[src/rtl/riscv_fetch_align_fifo.sv]
// Prefetch FIFO with 16/32-bit instruction realignment for the fetch stage.
// Keeps up to MAX_OUTSTANDING memory requests in flight and tags the stream with the last redirect's DIFT tag.
module riscv_fetch_align_fifo #(
  parameter int unsigned DEPTH           = 4,
  parameter int unsigned MAX_OUTSTANDING = 2,
  parameter int unsigned TAG_WIDTH       = 1
) (
  input  logic                 clk,
  input  logic                 rst_n,
  input  logic                 req_i,
  input  logic                 branch_i,
  input  logic [31:0]          branch_addr_i,
  input  logic [TAG_WIDTH-1:0] branch_tag_i,
  output logic                 instr_req_o,
  output logic [31:0]          instr_addr_o,
  input  logic                 instr_gnt_i,
  input  logic                 instr_rvalid_i,
  input  logic [31:0]          instr_rdata_i,
  output logic                 valid_o,
  input  logic                 ready_i,
  output logic [31:0]          rdata_o,
  output logic [31:0]          addr_o,
  output logic                 is_compressed_o,
  output logic [TAG_WIDTH-1:0] tag_o,
  output logic                 busy_o
);

  localparam int unsigned AW = $clog2(DEPTH);
  localparam int unsigned CW = AW + 1;

  logic [31:0]          mem_data [DEPTH];
  logic [29:0]          mem_addr [DEPTH];
  logic [AW-1:0]        rd_ptr, wr_ptr;
  logic [CW-1:0]        count, outstanding, discard, out_next;
  logic                 started, offset;
  logic [29:0]          fetch_word, resp_word;
  logic [TAG_WIDTH-1:0] tag;

  logic        gnt_ok, rsp_ok, drop, push, pop, consume;
  logic        avail, comp;
  logic [31:0] w0, w1, inst;
  logic [29:0] a0;
  logic        unused_bit0;

  assign unused_bit0 = branch_addr_i[0];

  // Credit check counts in-flight requests so a returning word always has a free slot.
  assign instr_req_o  = req_i & started & ~branch_i
                      & (({1'b0, count} + {1'b0, outstanding}) < (CW+1)'(DEPTH))
                      & (outstanding < CW'(MAX_OUTSTANDING));
  assign instr_addr_o = {fetch_word, 2'b00};

  assign gnt_ok   = instr_req_o & instr_gnt_i;
  assign rsp_ok   = instr_rvalid_i & (outstanding != '0);
  assign drop     = rsp_ok & (discard != '0);
  assign push     = rsp_ok & ~drop & ~branch_i;
  assign out_next = outstanding + CW'(gnt_ok) - CW'(rsp_ok);

  assign w0 = mem_data[rd_ptr];
  assign w1 = mem_data[rd_ptr + AW'(1)];
  assign a0 = mem_addr[rd_ptr];

  always_comb begin
    inst  = w0;
    comp  = 1'b0;
    avail = 1'b0;
    if (!offset) begin
      inst  = w0;
      comp  = (w0[1:0] != 2'b11);
      avail = (count != '0);
    end else begin
      comp  = (w0[17:16] != 2'b11);
      inst  = comp ? {16'h0000, w0[31:16]} : {w1[15:0], w0[31:16]};
      avail = comp ? (count != '0) : (count >= CW'(2));
    end
  end

  assign valid_o         = avail & ~branch_i;
  assign consume         = valid_o & ready_i;
  // A word is retired once its upper halfword has been used.
  assign pop             = consume & (offset | ~comp);
  assign rdata_o         = valid_o ? inst : '0;
  assign addr_o          = valid_o ? {a0, offset, 1'b0} : '0;
  assign is_compressed_o = valid_o & comp;
  assign tag_o           = tag;
  assign busy_o          = (outstanding != '0);

  always_ff @(posedge clk) begin
    if (push) begin
      mem_data[wr_ptr] <= instr_rdata_i;
      mem_addr[wr_ptr] <= resp_word;
    end
  end

  always_ff @(posedge clk) begin
    if (!rst_n) begin
      rd_ptr      <= '0;
      wr_ptr      <= '0;
      count       <= '0;
      outstanding <= '0;
      discard     <= '0;
      started     <= 1'b0;
      offset      <= 1'b0;
      fetch_word  <= '0;
      resp_word   <= '0;
      tag         <= '0;
    end else begin
      outstanding <= out_next;
      if (gnt_ok) fetch_word <= fetch_word + 30'd1;
      if (branch_i) begin
        // Everything still in flight after this cycle belongs to the old stream.
        started    <= 1'b1;
        fetch_word <= branch_addr_i[31:2];
        resp_word  <= branch_addr_i[31:2];
        offset     <= branch_addr_i[1];
        tag        <= branch_tag_i;
        discard    <= out_next;
        count      <= '0;
        rd_ptr     <= '0;
        wr_ptr     <= '0;
      end else begin
        if (drop) discard <= discard - CW'(1);
        if (push) begin
          wr_ptr    <= wr_ptr + AW'(1);
          resp_word <= resp_word + 30'd1;
        end
        if (pop) rd_ptr <= rd_ptr + AW'(1);
        if (consume) offset <= offset ^ comp;
        count <= count + CW'(push) - CW'(pop);
      end
    end
  end

  a_no_push_full: assert property (@(posedge clk) disable iff (!rst_n)
    !(push && count == CW'(DEPTH)));

endmodule

[config.mk]
export PLATFORM = asap7
export DESIGN_NAME = riscv_fetch_align_fifo
export DESIGN_NICKNAME = d
export VERILOG_FILES = /design/src/rtl/riscv_fetch_align_fifo.sv
export SDC_FILE = /design/constraint.sdc
export NUM_CORES = 1
export LEC_CHECK = 0
export BUFFER_PORTS_ARGS = -buffer_cell BUFx2_ASAP7_75t_R
export CORE_AREA = 1 1 21.4 21.6
export CORNER = BC
export CTS_BUF_LIST = BUFx16f_ASAP7_75t_R
export CTS_CLUSTER_SIZE = 14
export DETAILED_ROUTE_END_ITERATION = 10
export DIE_AREA = 0 0 22.4 22.6
export PLACE_DENSITY = 0.91
export SLEW_MARGIN = 20
export SYNTH_ARGS = -nofsm -noshare
export SYNTH_HDL_FRONTEND = slang
export SYNTH_SLANG_ARGS = --single-unit
[constraint.sdc]
# times in ps, capacitances in fF
create_clock -name clk -period 670 [get_ports clk]
set_input_delay 134 -clock clk [delete_from_list [all_inputs] [get_ports clk]]
set_output_delay 134 -clock clk [all_outputs]
set_load 3 [all_outputs]
==> results of run 1 <==
-- synth_stat cells (2+ instances only) --
cell,instances,area share
DFFHQNx1,326,0.39
NAND2x1,224,0.080
AO21x1,192,0.068
AND2x2,171,0.061
BUFx2,165,0.049
INVx1,160,0.028
OA211x2,156,0.074
OA21x2,155,0.064
NOR2x1,95,0.034
AOI21x1,67,0.032
OR3x1,59,0.021
AND3x1,35,0.012
OAI21x1,30,0.014
OR2x2,24,0.0085
OR4x1,20,0.0083
XOR2x2,19,0.012
AO32x1,15,0.0071
OR5x1,13,0.0062
BUFx3,10,0.0036
XNOR2x2,9,0.0059
AO211x2,8,0.0076
AO22x1,6,0.0032
AND5x1,4,0.0019
AND4x1,3,0.0012
AO221x1,3,0.0018
NOR3x1,3,0.0020
BUFx4f,2,0.00095
BUFx6f,2,0.0012
FAx1,2,0.0017
-- area by class of cell --
type                            count  share of cell area
Multi-Input combinational cell   1319               0.501
Tie cell                            3            0.000503
Clock buffer                       27              0.0332
Tap cell                          152              0.0170
Timing Repair Buffer              183              0.0528
Inverter                          161              0.0270
Clock inverter                     11             0.00374
Sequential cell                   326               0.364
-- how the worst min path moves through the flow --
stage	depth (start not counted)	end	slack (ps)	from
5_1_grt	2	mem_addr[3][19]$_DFFE_PP_	47	mem_addr[3][19]$_DFFE_PP_
2_1_floorplan	2	mem_addr[2][28]$_DFFE_PP_	44	mem_addr[2][28]$_DFFE_PP_
3_3_place_gp	2	mem_addr[2][29]$_DFFE_PP_	45	mem_addr[2][29]$_DFFE_PP_
3_5_place_dp	2	mem_addr[3][28]$_DFFE_PP_	45	mem_addr[3][28]$_DFFE_PP_
4_1_cts	2	mem_addr[2][29]$_DFFE_PP_	46	mem_addr[2][29]$_DFFE_PP_
6_report	2	mem_addr[2][29]$_DFFE_PP_	46	mem_addr[2][29]$_DFFE_PP_
-- flip-flops by register name (all words and copies together), names as in the netlist, named ones only --
register	flops
resp_word	30
fetch_word	30
started	1
tag_o	1
wr_ptr	2
discard	3
rd_ptr	2
count	3
outstanding	3
mem_addr	120
offset	1
mem_data	128
-- cells by family after synthesis --
kind of cell	count (synthesis)
XOR/XNOR	28
other	1
flip-flops	326
adder cells (fa/ha/maj)	3
buffers and inverters	340
AO/OA/AOI/OAI	635
AND/OR/NAND/NOR	653
-- worst register-to-register path, stage by stage, from the launching register on --
cell and delay (ps):
DFFHQNx3 89, BUFx6f 55, AND2x2 126, AO211x2 20, AO221x1 30, AND2x2 25, OR3x1 31, AOI21x1 13
FAx1 18, XNOR2x2 25, XNOR2x2 20, AND2x2 14
-- per-layer routing --
metal	vias up	GRT usage
M1	6728	-
M6	0	0
M4	200	0.0274
M5	0	0.0271
M2	9361	0.279
M3	1275	0.252
M7	-	0
-- power by group through the flow --
stage | clock (W) | sequential (W) | combinational (W)
2_1_floorplan | 0 | 0.00107 | 0.000537
3_3_place_gp | 0 | 0.00109 | 0.000570
3_5_place_dp | 0 | 0.00110 | 0.000579
4_1_cts | 0.000664 | 0.00108 | 0.000582
5_1_grt | 0.000687 | 0.00108 | 0.000609
6_report | 0.000664 | 0.00108 | 0.000586
-- through the flow --
stage                     instances  hold slack, ps  power [W]
final                          2182            45.6    0.00233
after global routing           2182            47.0    0.00238
after CTS                      2182            45.6    0.00232
after detailed placement       2144            45.0    0.00168
after global placement         2144            45.2    0.00166
after floorplan                1988            44.1    0.00161
==> flow_metrics.py, run 1 <==
metrics = {
    "run_status": {
        "status": "completed",
    },
    "critical_path": {
        "timing.setup.critical_path_class": "reg -> out",
        "critical_path.slowest_cell": "INVx1",
        "critical_path.n_buffers_inverters": 4,
        "startpoint_type_of_the_worst_setup_path": "flop",
        "critical_path.cell_chain": "BUFx3 -> INVx1 -> AO211x2 -> AOI221x1 -> OA21x2 -> NOR2x2 -> BUFx3 -> OA21x2 -> BUFx2",
        "r2r_slack_ps": 195,
        "slowest_delay_ps": 89,
        "timing.critical_path.to_type": "output port",
        "reg2regPathDepth": 11,
        "setup.worst_path.end": "addr_o[21]",
        "critical_path_arrival_ps": 472,
        "r2r-end": "count[2]$_SDFF_PP0_",
        "critical_path.top_delay_family": "buffers and inverters",
        "critical_path.max_fanout": 64,
        "critPathRequiredTime_ps": 536,
        "critical_path_depth": 9,
    },
    "finish": {
        "nFillCells": 1994,
        "area_delta_synth_final_pct": 5.93,
        "drive_above_1_share": 0.376,
        "most_common_library_cell_in_the_layout_ignoring_fill_and_taps": "DFFHQNx1",
        "layout.cell_area.non_filler_um2": 261,
        "finish.net_count": 2095,
        "sequential_standard_cell_area_um2": 95.1,
        "insertedDiodeCount": 0,
        "most-common-layout-cells": "DFFHQNx1, NAND2x1, AO21x1",
        "finalCoreUtilization": 0.625,
        "multi_input_gate_area_in_the_final_layout_um2": 131,
    },
    "clock_network": {
        "clock_tree.root_cell": "BUFx16f",
        "cts_num_sinks": 326,
        "post_cts.repair.setup_buffers": 0,
        "worst_setup_hold_path_clk_slew_ps": 10,
        "cts-resized-gates": 0,
        "clk_latency_ps": 62,
        "tritoncts": "built",
        "cts-buffers-inserted": 27,
        "clockBufferDepth": 3,
        "cts.hold.buffers_added": 0,
        "cts_htree_levels": 1,
    },
    "synthesis": {
        "synth.yosys.seq_area_share": 0.386,
        "asyncSetResetFlopFracSynth": 0,
        "syn_inst": 1986,
        "compound_cell_area_share_of_the_yosys_netlist": 0.274,
        "yosys.cell_types.count": 37,
        "post_synth.cell_area_avg_um2": 0.124,
        "postSynthRegisterBits": 326,
        "post_synth_and_or_nand_nor_area_fraction": 0.237,
        "dominantRegCellSynth": "DFFHQNx1",
        "synth.cell_area_um2": 246,
        "yosys.area_share.adder": 0.00219,
        "synth_xor_xnor_area_share": 0.0182,
        "syn_warnings": 1,
        "synth_comb_area_leader": "compound AO/OA/AOI/OAI gates",
    },
    "die": {
        "floorplan.io_pins": 173,
        "floorplan.core_area_um2": 418,
        "start_util": 0.590,
        "floorplan.die.height_um": 22.6,
        "die-width_um": 22.4,
        "rows": 76,
        "die-area_um2": 506,
    },
    "grt": {
        "first_global_vias": 16100,
        "grt_first_pass_wirelength_mm": 8.08,
        "grt_max_degree": 124,
        "total_congestion_overflow": 0,
        "gr-usage-all-layers": 0.121,
    },
    "sta": {
        "grt_setup_unrepaired": "no",
        "layout_worst_path_cycle_share": 0.904,
        "worstMarginPinSlew_ps": 279,
        "finalHoldViolations": 0,
        "worst_slack_ps": 64.1,
        "maxClockFrequency_mhz": 1650,
        "worst_clock_skew_ps": 8.21,
        "finalMaxSlewViolations": 0,
        "timing.final.setup_violations": 0,
        "max_slew_margin": 0.127,
        "final.min_clock_period_ps": 606,
        "aggregate_negative_setup_slack_ps": 0,
    },
    "drt": {
        "dr.max_layer_used": "M5",
        "route.final.wire_length_mm": 5.23,
        "num_vias": 17600,
        "routedLengthm2_mm": 1.88,
        "routed_wire_length_per_instance_um": 2.40,
        "routed-wl-m3_mm": 2.56,
        "drtAntennaViolNets": 0,
        "drtPass1Iterations": 4,
        "drc_errors_left": 0,
        "drt-initial-drc-count": 402,
        "wl_m4_um": 620,
        "viasPerCell": 8.05,
    },
    "placement": {
        "detailed_place.area_um2": 251,
        "numPortBuffers": 168,
        "place_hpwl_mm": 3.39,
        "place_worst_setup_slack_ps": 141,
        "finalWeightedCongestion": 0.567,
    },
    "power_and_ir_drop": {
        "power_leakage_nw": 184,
        "cellInternalPower_w": 0.00168,
        "p_seq_frac": 0.463,
        "share_clk_of_total_power": 0.285,
        "combinational_power_share": 0.252,
        "netSwitchingFraction": 0.278,
        "power_density_nw_per_um2": 8910,
        "power_switching_w": 0.000646,
        "vdd_drop_max_v": 0.00384,
    },
    "flow_run": {
        "drv.max_cap_violation_count": 0,
    },
    "worst_hold_path": {
        "worst_hold_check_path_type": "reg -> reg",
    },
}
Note: power is estimated with default switching activity, not from simulation.
==> run 2: changes to the inputs <==
--- a/config.mk
+++ b/config.mk
@@ -5,13 +5,14 @@
 export SDC_FILE = /design/constraint.sdc
 export NUM_CORES = 1
 export LEC_CHECK = 0
+export ABC_AREA = 1
 export BUFFER_PORTS_ARGS = -buffer_cell BUFx2_ASAP7_75t_R
-export CORE_AREA = 1 1 21.4 21.6
+export CORE_AREA = 1 1 21.5 21.7
 export CORNER = BC
 export CTS_BUF_LIST = BUFx16f_ASAP7_75t_R
 export CTS_CLUSTER_SIZE = 14
 export DETAILED_ROUTE_END_ITERATION = 10
-export DIE_AREA = 0 0 22.4 22.6
+export DIE_AREA = 0 0 22.5 22.7
 export PLACE_DENSITY = 0.91
 export SLEW_MARGIN = 20
 export SYNTH_ARGS = -nofsm -noshare
==> flow_metrics.py, run 2 <==
metrics = {
    "run_status": {
        "status": "completed",
    },
    "die": {
        "floorplan.core_area_um2": 420,
        "floorplan.io_pins": 173,
        "die-area_um2": 511,
        "floorplan.die.height_um": 22.7,
        "rows": 76,
        "die-width_um": 22.5,
        "start_util": 0.590,
    },
    "drt": {
        "routed_wire_length_per_instance_um": 2.38,
        "drtAntennaViolNets": 0,
        "num_vias": 18000,
        "drt-initial-drc-count": 388,
        "drc_errors_left": 0,
        "drtPass1Iterations": 4,
        "viasPerCell": 8.01,
        "route.final.wire_length_mm": 5.34,
    },
    "power_and_ir_drop": {
        "power_leakage_nw": 171,
        "vdd_drop_max_v": 0.00435,
        "power_density_nw_per_um2": 9060,
    },
    "synthesis": {
        "yosys-top-cells-count": "AO21x1, DFFHQNx1, NAND2x1, OA21x2, INVx1",
        "asyncSetResetFlopFracSynth": 0,
        "synthDominantAreaCellType": "DFFHQNx1",
        "syn_inst": 2011,
        "synth.yosys.seq_area_share": 0.383,
        "yosys.cell_types.count": 39,
        "synth_largest_type_area_fraction": 0.383,
        "postSynthRegisterBits": 326,
        "synthMostInstantiatedCell": "AO21x1",
        "dominant_cells_by_area_after_synthesis": "DFFHQNx1, AO21x1, NAND2x1",
        "syn_warnings": 1,
        "post_synth.cell_area_avg_um2": 0.123,
        "dominantRegCellSynth": "DFFHQNx1",
        "synth.cell_area_um2": 248,
    },
    "critical_path": {
        "critical_path.cell_chain": "INVx3 -> NOR2x1 -> NOR2x1 -> NOR2x1 -> AOI21x1 -> OAI21x1 -> BUFx3 -> AOI21x1 -> BUFx2",
        "slowest_delay_ps": 81,
        "cpMostUsedCell": "NOR2x1",
        "critical_path_arrival_ps": 471,
        "critical_path.max_fanout": 51,
        "timing.setup.critical_path_class": "reg -> out",
        "startpoint_type_of_the_worst_setup_path": "flop",
        "critPathRequiredTime_ps": 536,
        "critical_path.n_buffers_inverters": 3,
        "critical_path.top_delay_family": "buffers and inverters",
        "timing.critical_path.to_type": "output port",
        "critical_path.slowest_cell": "DFFHQNx2",
    },
    "clock_network": {
        "clockBufferDepth": 3,
        "post_cts.repair.setup_buffers": 0,
        "clk_latency_ps": 62,
        "cts.hold.buffers_added": 0,
        "worst_setup_hold_path_clk_slew_ps": 11,
        "cts_num_sinks": 326,
        "cts_htree_levels": 1,
        "cts-buffers-inserted": 27,
        "tritoncts": "built",
        "clock_tree.root_cell": "BUFx16f",
        "cts-resized-gates": 0,
    },
    "finish": {
        "largest_register_ff_count": 128,
        "registers.top_by_ff_count": "mem_data",
        "multi_input_gate_area_in_the_final_layout_um2": 134,
        "most_common_library_cell_in_the_layout_ignoring_fill_and_taps": "AO21x1",
        "reg_top3": "mem_data x128, mem_addr x120",
        "drive_above_1_share": 0.266,
        "finalNonFillerCells": 2240,
        "most-common-layout-cells": "AO21x1, DFFHQNx1, NAND2x1",
        "insertedDiodeCount": 0,
        "nFillCells": 2001,
        "finish.net_count": 2160,
        "sequential_standard_cell_area_um2": 95.1,
        "area_delta_synth_final_pct": 6.94,
    },
    "grt": {
        "grt_first_pass_wirelength_mm": 8.33,
        "total_congestion_overflow": 0,
        "first_global_vias": 16500,
        "gr-usage-all-layers": 0.123,
        "grt_max_degree": 125,
    },
    "sta": {
        "finalHoldViolations": 0,
        "final.min_clock_period_ps": 605,
        "grt_setup_unrepaired": "no",
        "layout_worst_path_cycle_share": 0.902,
        "worst_clock_skew_ps": 7.28,
        "maxClockFrequency_mhz": 1650,
        "hold-worst-slack_ps": 43.8,
        "finalMaxSlewViolations": 0,
        "worstMarginPinSlew_ps": 210,
        "timing.final.setup_violations": 0,
        "aggregate_negative_setup_slack_ps": 0,
        "worst_slack_ps": 65.5,
        "max_slew_margin": 0.343,
    },
    "placement": {
        "placed_cells_incl_taps": 2208,
        "finalWeightedCongestion": 0.569,
        "place_worst_setup_slack_ps": 98.6,
        "numPortBuffers": 168,
        "place_hpwl_mm": 3.49,
    },
    "worst_hold_path": {
        "worst_hold_check_path_type": "reg -> reg",
    },
    "flow_run": {
        "drv.max_cap_violation_count": 0,
    },
}
[run 2: cell types whose count changed after synthesis, sizes merged, moves of 23 or more]
cell | before | now
AO21 | 192 | 353
AND2 | 171 | 31
OA21 | 155 | 258
OA211 | 156 | 20
AOI21 | 67 | 94
NAND2 | 224 | 317
OR2 | 24 | 1
NOR2 | 96 | 120
OR3 | 59 | 1
BUF | 179 | 142
[run 2: where the power goes]
group,switching [W],internal [W]
clock,0.000279,0.000371
sequential,0.000104,0.000978
combinational,0.000304,0.000368
[run 2: logic make-up after synthesis]
group | synth area share
AOI/OAI and AO/OA | 0.331
xor gates and xnor gates | 0.00841
adders and majority gates | 0.00218
buffers and inverters | 0.0753
DFF | 0.383
other | 0.000176
and+or+nand+nor | 0.199
[run 2: cell type report]
cell class,instances,area share
tie,3,0.000495
sequential,326,0.359
multi-input combinational,1366,0.506
timing repair buffer,186,0.0545
clock inverter,4,0.00143
clock buffer,27,0.0327
inverter,176,0.0295
tap,152,0.0167
[run 2: final timing paths]
path	start	end	slack, ps	depth (start not counted)
worst max-delay path	flop	addr_o[25]	65	9
worst min-delay path	resp_word[8]$_SDFFE_PN0P_	resp_word[8]$_SDFFE_PN0P_	44	1
worst max register to register	flop	count[2]$_SDFF_PP0_	198	14
worst min register to register	resp_word[8]$_SDFFE_PN0P_	resp_word[8]$_SDFFE_PN0P_	44	1
[run 2: metal layers]
metal  vias to the layer above  routed length (um)  part of all wire  track usage
M5                           2                 143             0.027       0.0213
M7                           -                   0                 0     0.000222
M2                        9663                1860              0.35        0.285
M1                        6849                   -                 -            -
M3                        1302                2650              0.50        0.258
M4                         135                 694              0.13       0.0334
M6                           0                   2           0.00037            0
[run 2: through the flow]
step	total power [W]	area [um^2]	utilization
after CTS	0.00240	265	0.631
after global routing	0.00246	265	0.631
after global placement	0.00176	256	0.609
after floorplan	0.00169	248	-
after detailed placement	0.00177	256	0.609
final	0.00240	265	0.631
==> run 3: changes to the inputs <==
--- a/config.mk
+++ b/config.mk
@@ -7,13 +7,13 @@
 export LEC_CHECK = 0
 export ABC_AREA = 1
 export BUFFER_PORTS_ARGS = -buffer_cell BUFx2_ASAP7_75t_R
-export CORE_AREA = 1 1 21.5 21.7
+export CORE_AREA = 1 1 22.4 22.6
 export CORNER = BC
 export CTS_BUF_LIST = BUFx16f_ASAP7_75t_R
 export CTS_CLUSTER_SIZE = 14
 export DETAILED_ROUTE_END_ITERATION = 10
-export DIE_AREA = 0 0 22.5 22.7
-export PLACE_DENSITY = 0.91
+export DIE_AREA = 0 0 23.4 23.6
+export PLACE_DENSITY = 0.86
 export SLEW_MARGIN = 20
 export SYNTH_ARGS = -nofsm -noshare
 export SYNTH_HDL_FRONTEND = slang
==> flow_metrics.py, run 3 (synthesis gave the netlist of run 2 again) <==
metrics = {
    "worst_hold_path": {
        "worst_hold_check_path_type": "reg -> reg",
    },
    "critical_path": {
        "critical_path_arrival_ps": 425,
        "critPathRequiredTime_ps": 536,
        "critical_path.cell_chain": "INVx2 -> BUFx3 -> OAI21x1 -> NOR2x1 -> OAI21x1 -> NOR2x1 -> AOI22x1 -> NOR2x1 -> BUFx2",
        "r2r_slack_ps": 270,
        "setup.worst_path.end": "rdata_o[20]",
        "critical_path.max_fanout": 62,
        "cpMostUsedCell": "NOR2x1",
        "critical_path.slowest_cell": "DFFHQNx2",
        "startpoint_type_of_the_worst_setup_path": "flop",
        "slowest_delay_ps": 84,
        "timing.setup.critical_path_class": "reg -> out",
        "r2r-end": "count[2]$_SDFF_PP0_",
        "reg2regPathDepth": 14,
        "timing.critical_path.to_type": "output port",
    },
    "sta": {
        "finalHoldViolations": 0,
        "finalMaxSlewViolations": 0,
        "aggregate_negative_setup_slack_ps": 0,
        "grt_setup_unrepaired": "no",
        "worst_clock_skew_ps": 5.42,
        "final.min_clock_period_ps": 559,
        "layout_worst_path_cycle_share": 0.835,
        "timing.final.setup_violations": 0,
        "hold-worst-slack_ps": 42.8,
        "worstMarginPinSlew_ps": 210,
        "maxClockFrequency_mhz": 1790,
        "max_slew_margin": 0.345,
    },
    "grt": {
        "grt_max_degree": 127,
        "gr-usage-all-layers": 0.114,
        "grt_first_pass_wirelength_mm": 8.36,
        "first_global_vias": 16400,
        "total_congestion_overflow": 0,
    },
    "drt": {
        "drc_errors_left": 0,
        "routed-wl-m3_mm": 2.65,
        "routedLengthm2_mm": 1.93,
        "drt-initial-drc-count": 340,
        "viasPerCell": 7.90,
        "num_vias": 17700,
        "wl_m4_um": 670,
        "routed_wire_length_per_instance_um": 2.40,
        "drtAntennaViolNets": 0,
        "route.final.wire_length_mm": 5.38,
        "drtPass1Iterations": 4,
        "dr.max_layer_used": "M7",
    },
    "placement": {
        "place_hpwl_mm": 3.48,
        "numPortBuffers": 168,
        "finalWeightedCongestion": 0.549,
    },
    "finish": {
        "most_common_library_cell_in_the_layout_ignoring_fill_and_taps": "AO21x1",
        "drive_above_1_share": 0.266,
        "largest_register_ff_count": 128,
        "registers.top_by_ff_count": "mem_data",
        "most-common-layout-cells": "AO21x1, DFFHQNx1, NAND2x1",
        "area_delta_synth_final_pct": 6.90,
        "nFillCells": 2185,
        "insertedDiodeCount": 0,
        "reg_top3": "mem_data x128, mem_addr x120",
        "finish.net_count": 2160,
    },
    "clock_network": {
        "tritoncts": "built",
        "clock_tree.root_cell": "BUFx16f",
        "worst_setup_hold_path_clk_slew_ps": 10,
        "clockBufferDepth": 3,
        "post_cts.repair.setup_buffers": 0,
        "clk_latency_ps": 60,
        "cts-resized-gates": 0,
        "cts_htree_levels": 1,
        "cts-buffers-inserted": 27,
        "cts_num_sinks": 326,
        "cts.hold.buffers_added": 0,
    },
    "die": {
        "floorplan.core_area_um2": 455,
        "start_util": 0.545,
        "die-width_um": 23.4,
        "die-area_um2": 552,
        "rows": 79,
        "floorplan.die.height_um": 23.6,
        "floorplan.io_pins": 173,
    },
    "power_and_ir_drop": {
        "power_density_nw_per_um2": 9030,
        "vdd_drop_max_v": 0.00490,
        "power_leakage_nw": 170,
    },
    "flow_run": {
        "drv.max_cap_violation_count": 0,
    },
    "run_status": {
        "status": "completed",
    },
}
run 3: cell count changes in the layout (fill, tap and decap cells not counted), sizes merged:
cell	delta
CKINVDC	+1
INV	-2
run 3: critical path: cells and delay by family (launching register included):
kind                   cells  cell delay [ps]
buffers and inverters      3              105
and+or+nand+nor            3              100
DFF                        1               84
AOI/OAI and AO/OA          3               59
run 3: how the worst min path moves through the flow:
stage / startpoint / to / slack, ps / cells past startpoint
2_1_floorplan: resp_word[8]$_SDFFE_PN0P_ / resp_word[8]$_SDFFE_PN0P_ / 41 / 1
3_3_place_gp: resp_word[8]$_SDFFE_PN0P_ / resp_word[8]$_SDFFE_PN0P_ / 42 / 1
3_5_place_dp: resp_word[8]$_SDFFE_PN0P_ / resp_word[8]$_SDFFE_PN0P_ / 42 / 1
4_1_cts: resp_word[8]$_SDFFE_PN0P_ / resp_word[8]$_SDFFE_PN0P_ / 43 / 1
5_1_grt: resp_word[8]$_SDFFE_PN0P_ / resp_word[8]$_SDFFE_PN0P_ / 45 / 1
6_report: resp_word[8]$_SDFFE_PN0P_ / resp_word[8]$_SDFFE_PN0P_ / 43 / 1
run 3: per-layer routing:
metal,vias to the layer above,global-route usage
M1,6848,-
M2,9544,0.265
M3,1215,0.242
M4,126,0.0280
M5,2,0.0173
M6,2,0
M7,-,0.000810
run 3: area by class of cell:
cell class	instances	area (um^2)	share of cell area
Multi-Input combinational cell	1366	134	0.506
Sequential cell	326	95.1	0.359
Timing Repair Buffer	186	14.1	0.0532
Clock buffer	27	8.66	0.0327
Inverter	176	7.81	0.0295
Tap cell	158	4.61	0.0174
Clock inverter	3	0.437	0.00165
Tie cell	3	0.131	0.000495
run 3: power breakdown:
part           internal, W  switching, W
Clock             0.000368      0.000275
Sequential        0.000978      0.000103
Combinational     0.000367      0.000303
run 3: per-stage QoR:
stage | setup slack (ps) | power (W) | util | instance area [um^2] | std cells
after floorplan | 290 | 0.00169 | - | 248 | 2013
after global placement | 158 | 0.00176 | 0.563 | 256 | 2215
after detailed placement | 161 | 0.00177 | 0.563 | 256 | 2215
after CTS | 116 | 0.00240 | 0.583 | 265 | 2245
after global routing | 99.7 | 0.00245 | 0.583 | 265 | 2245
final | 111 | 0.00239 | 0.583 | 265 | 2245
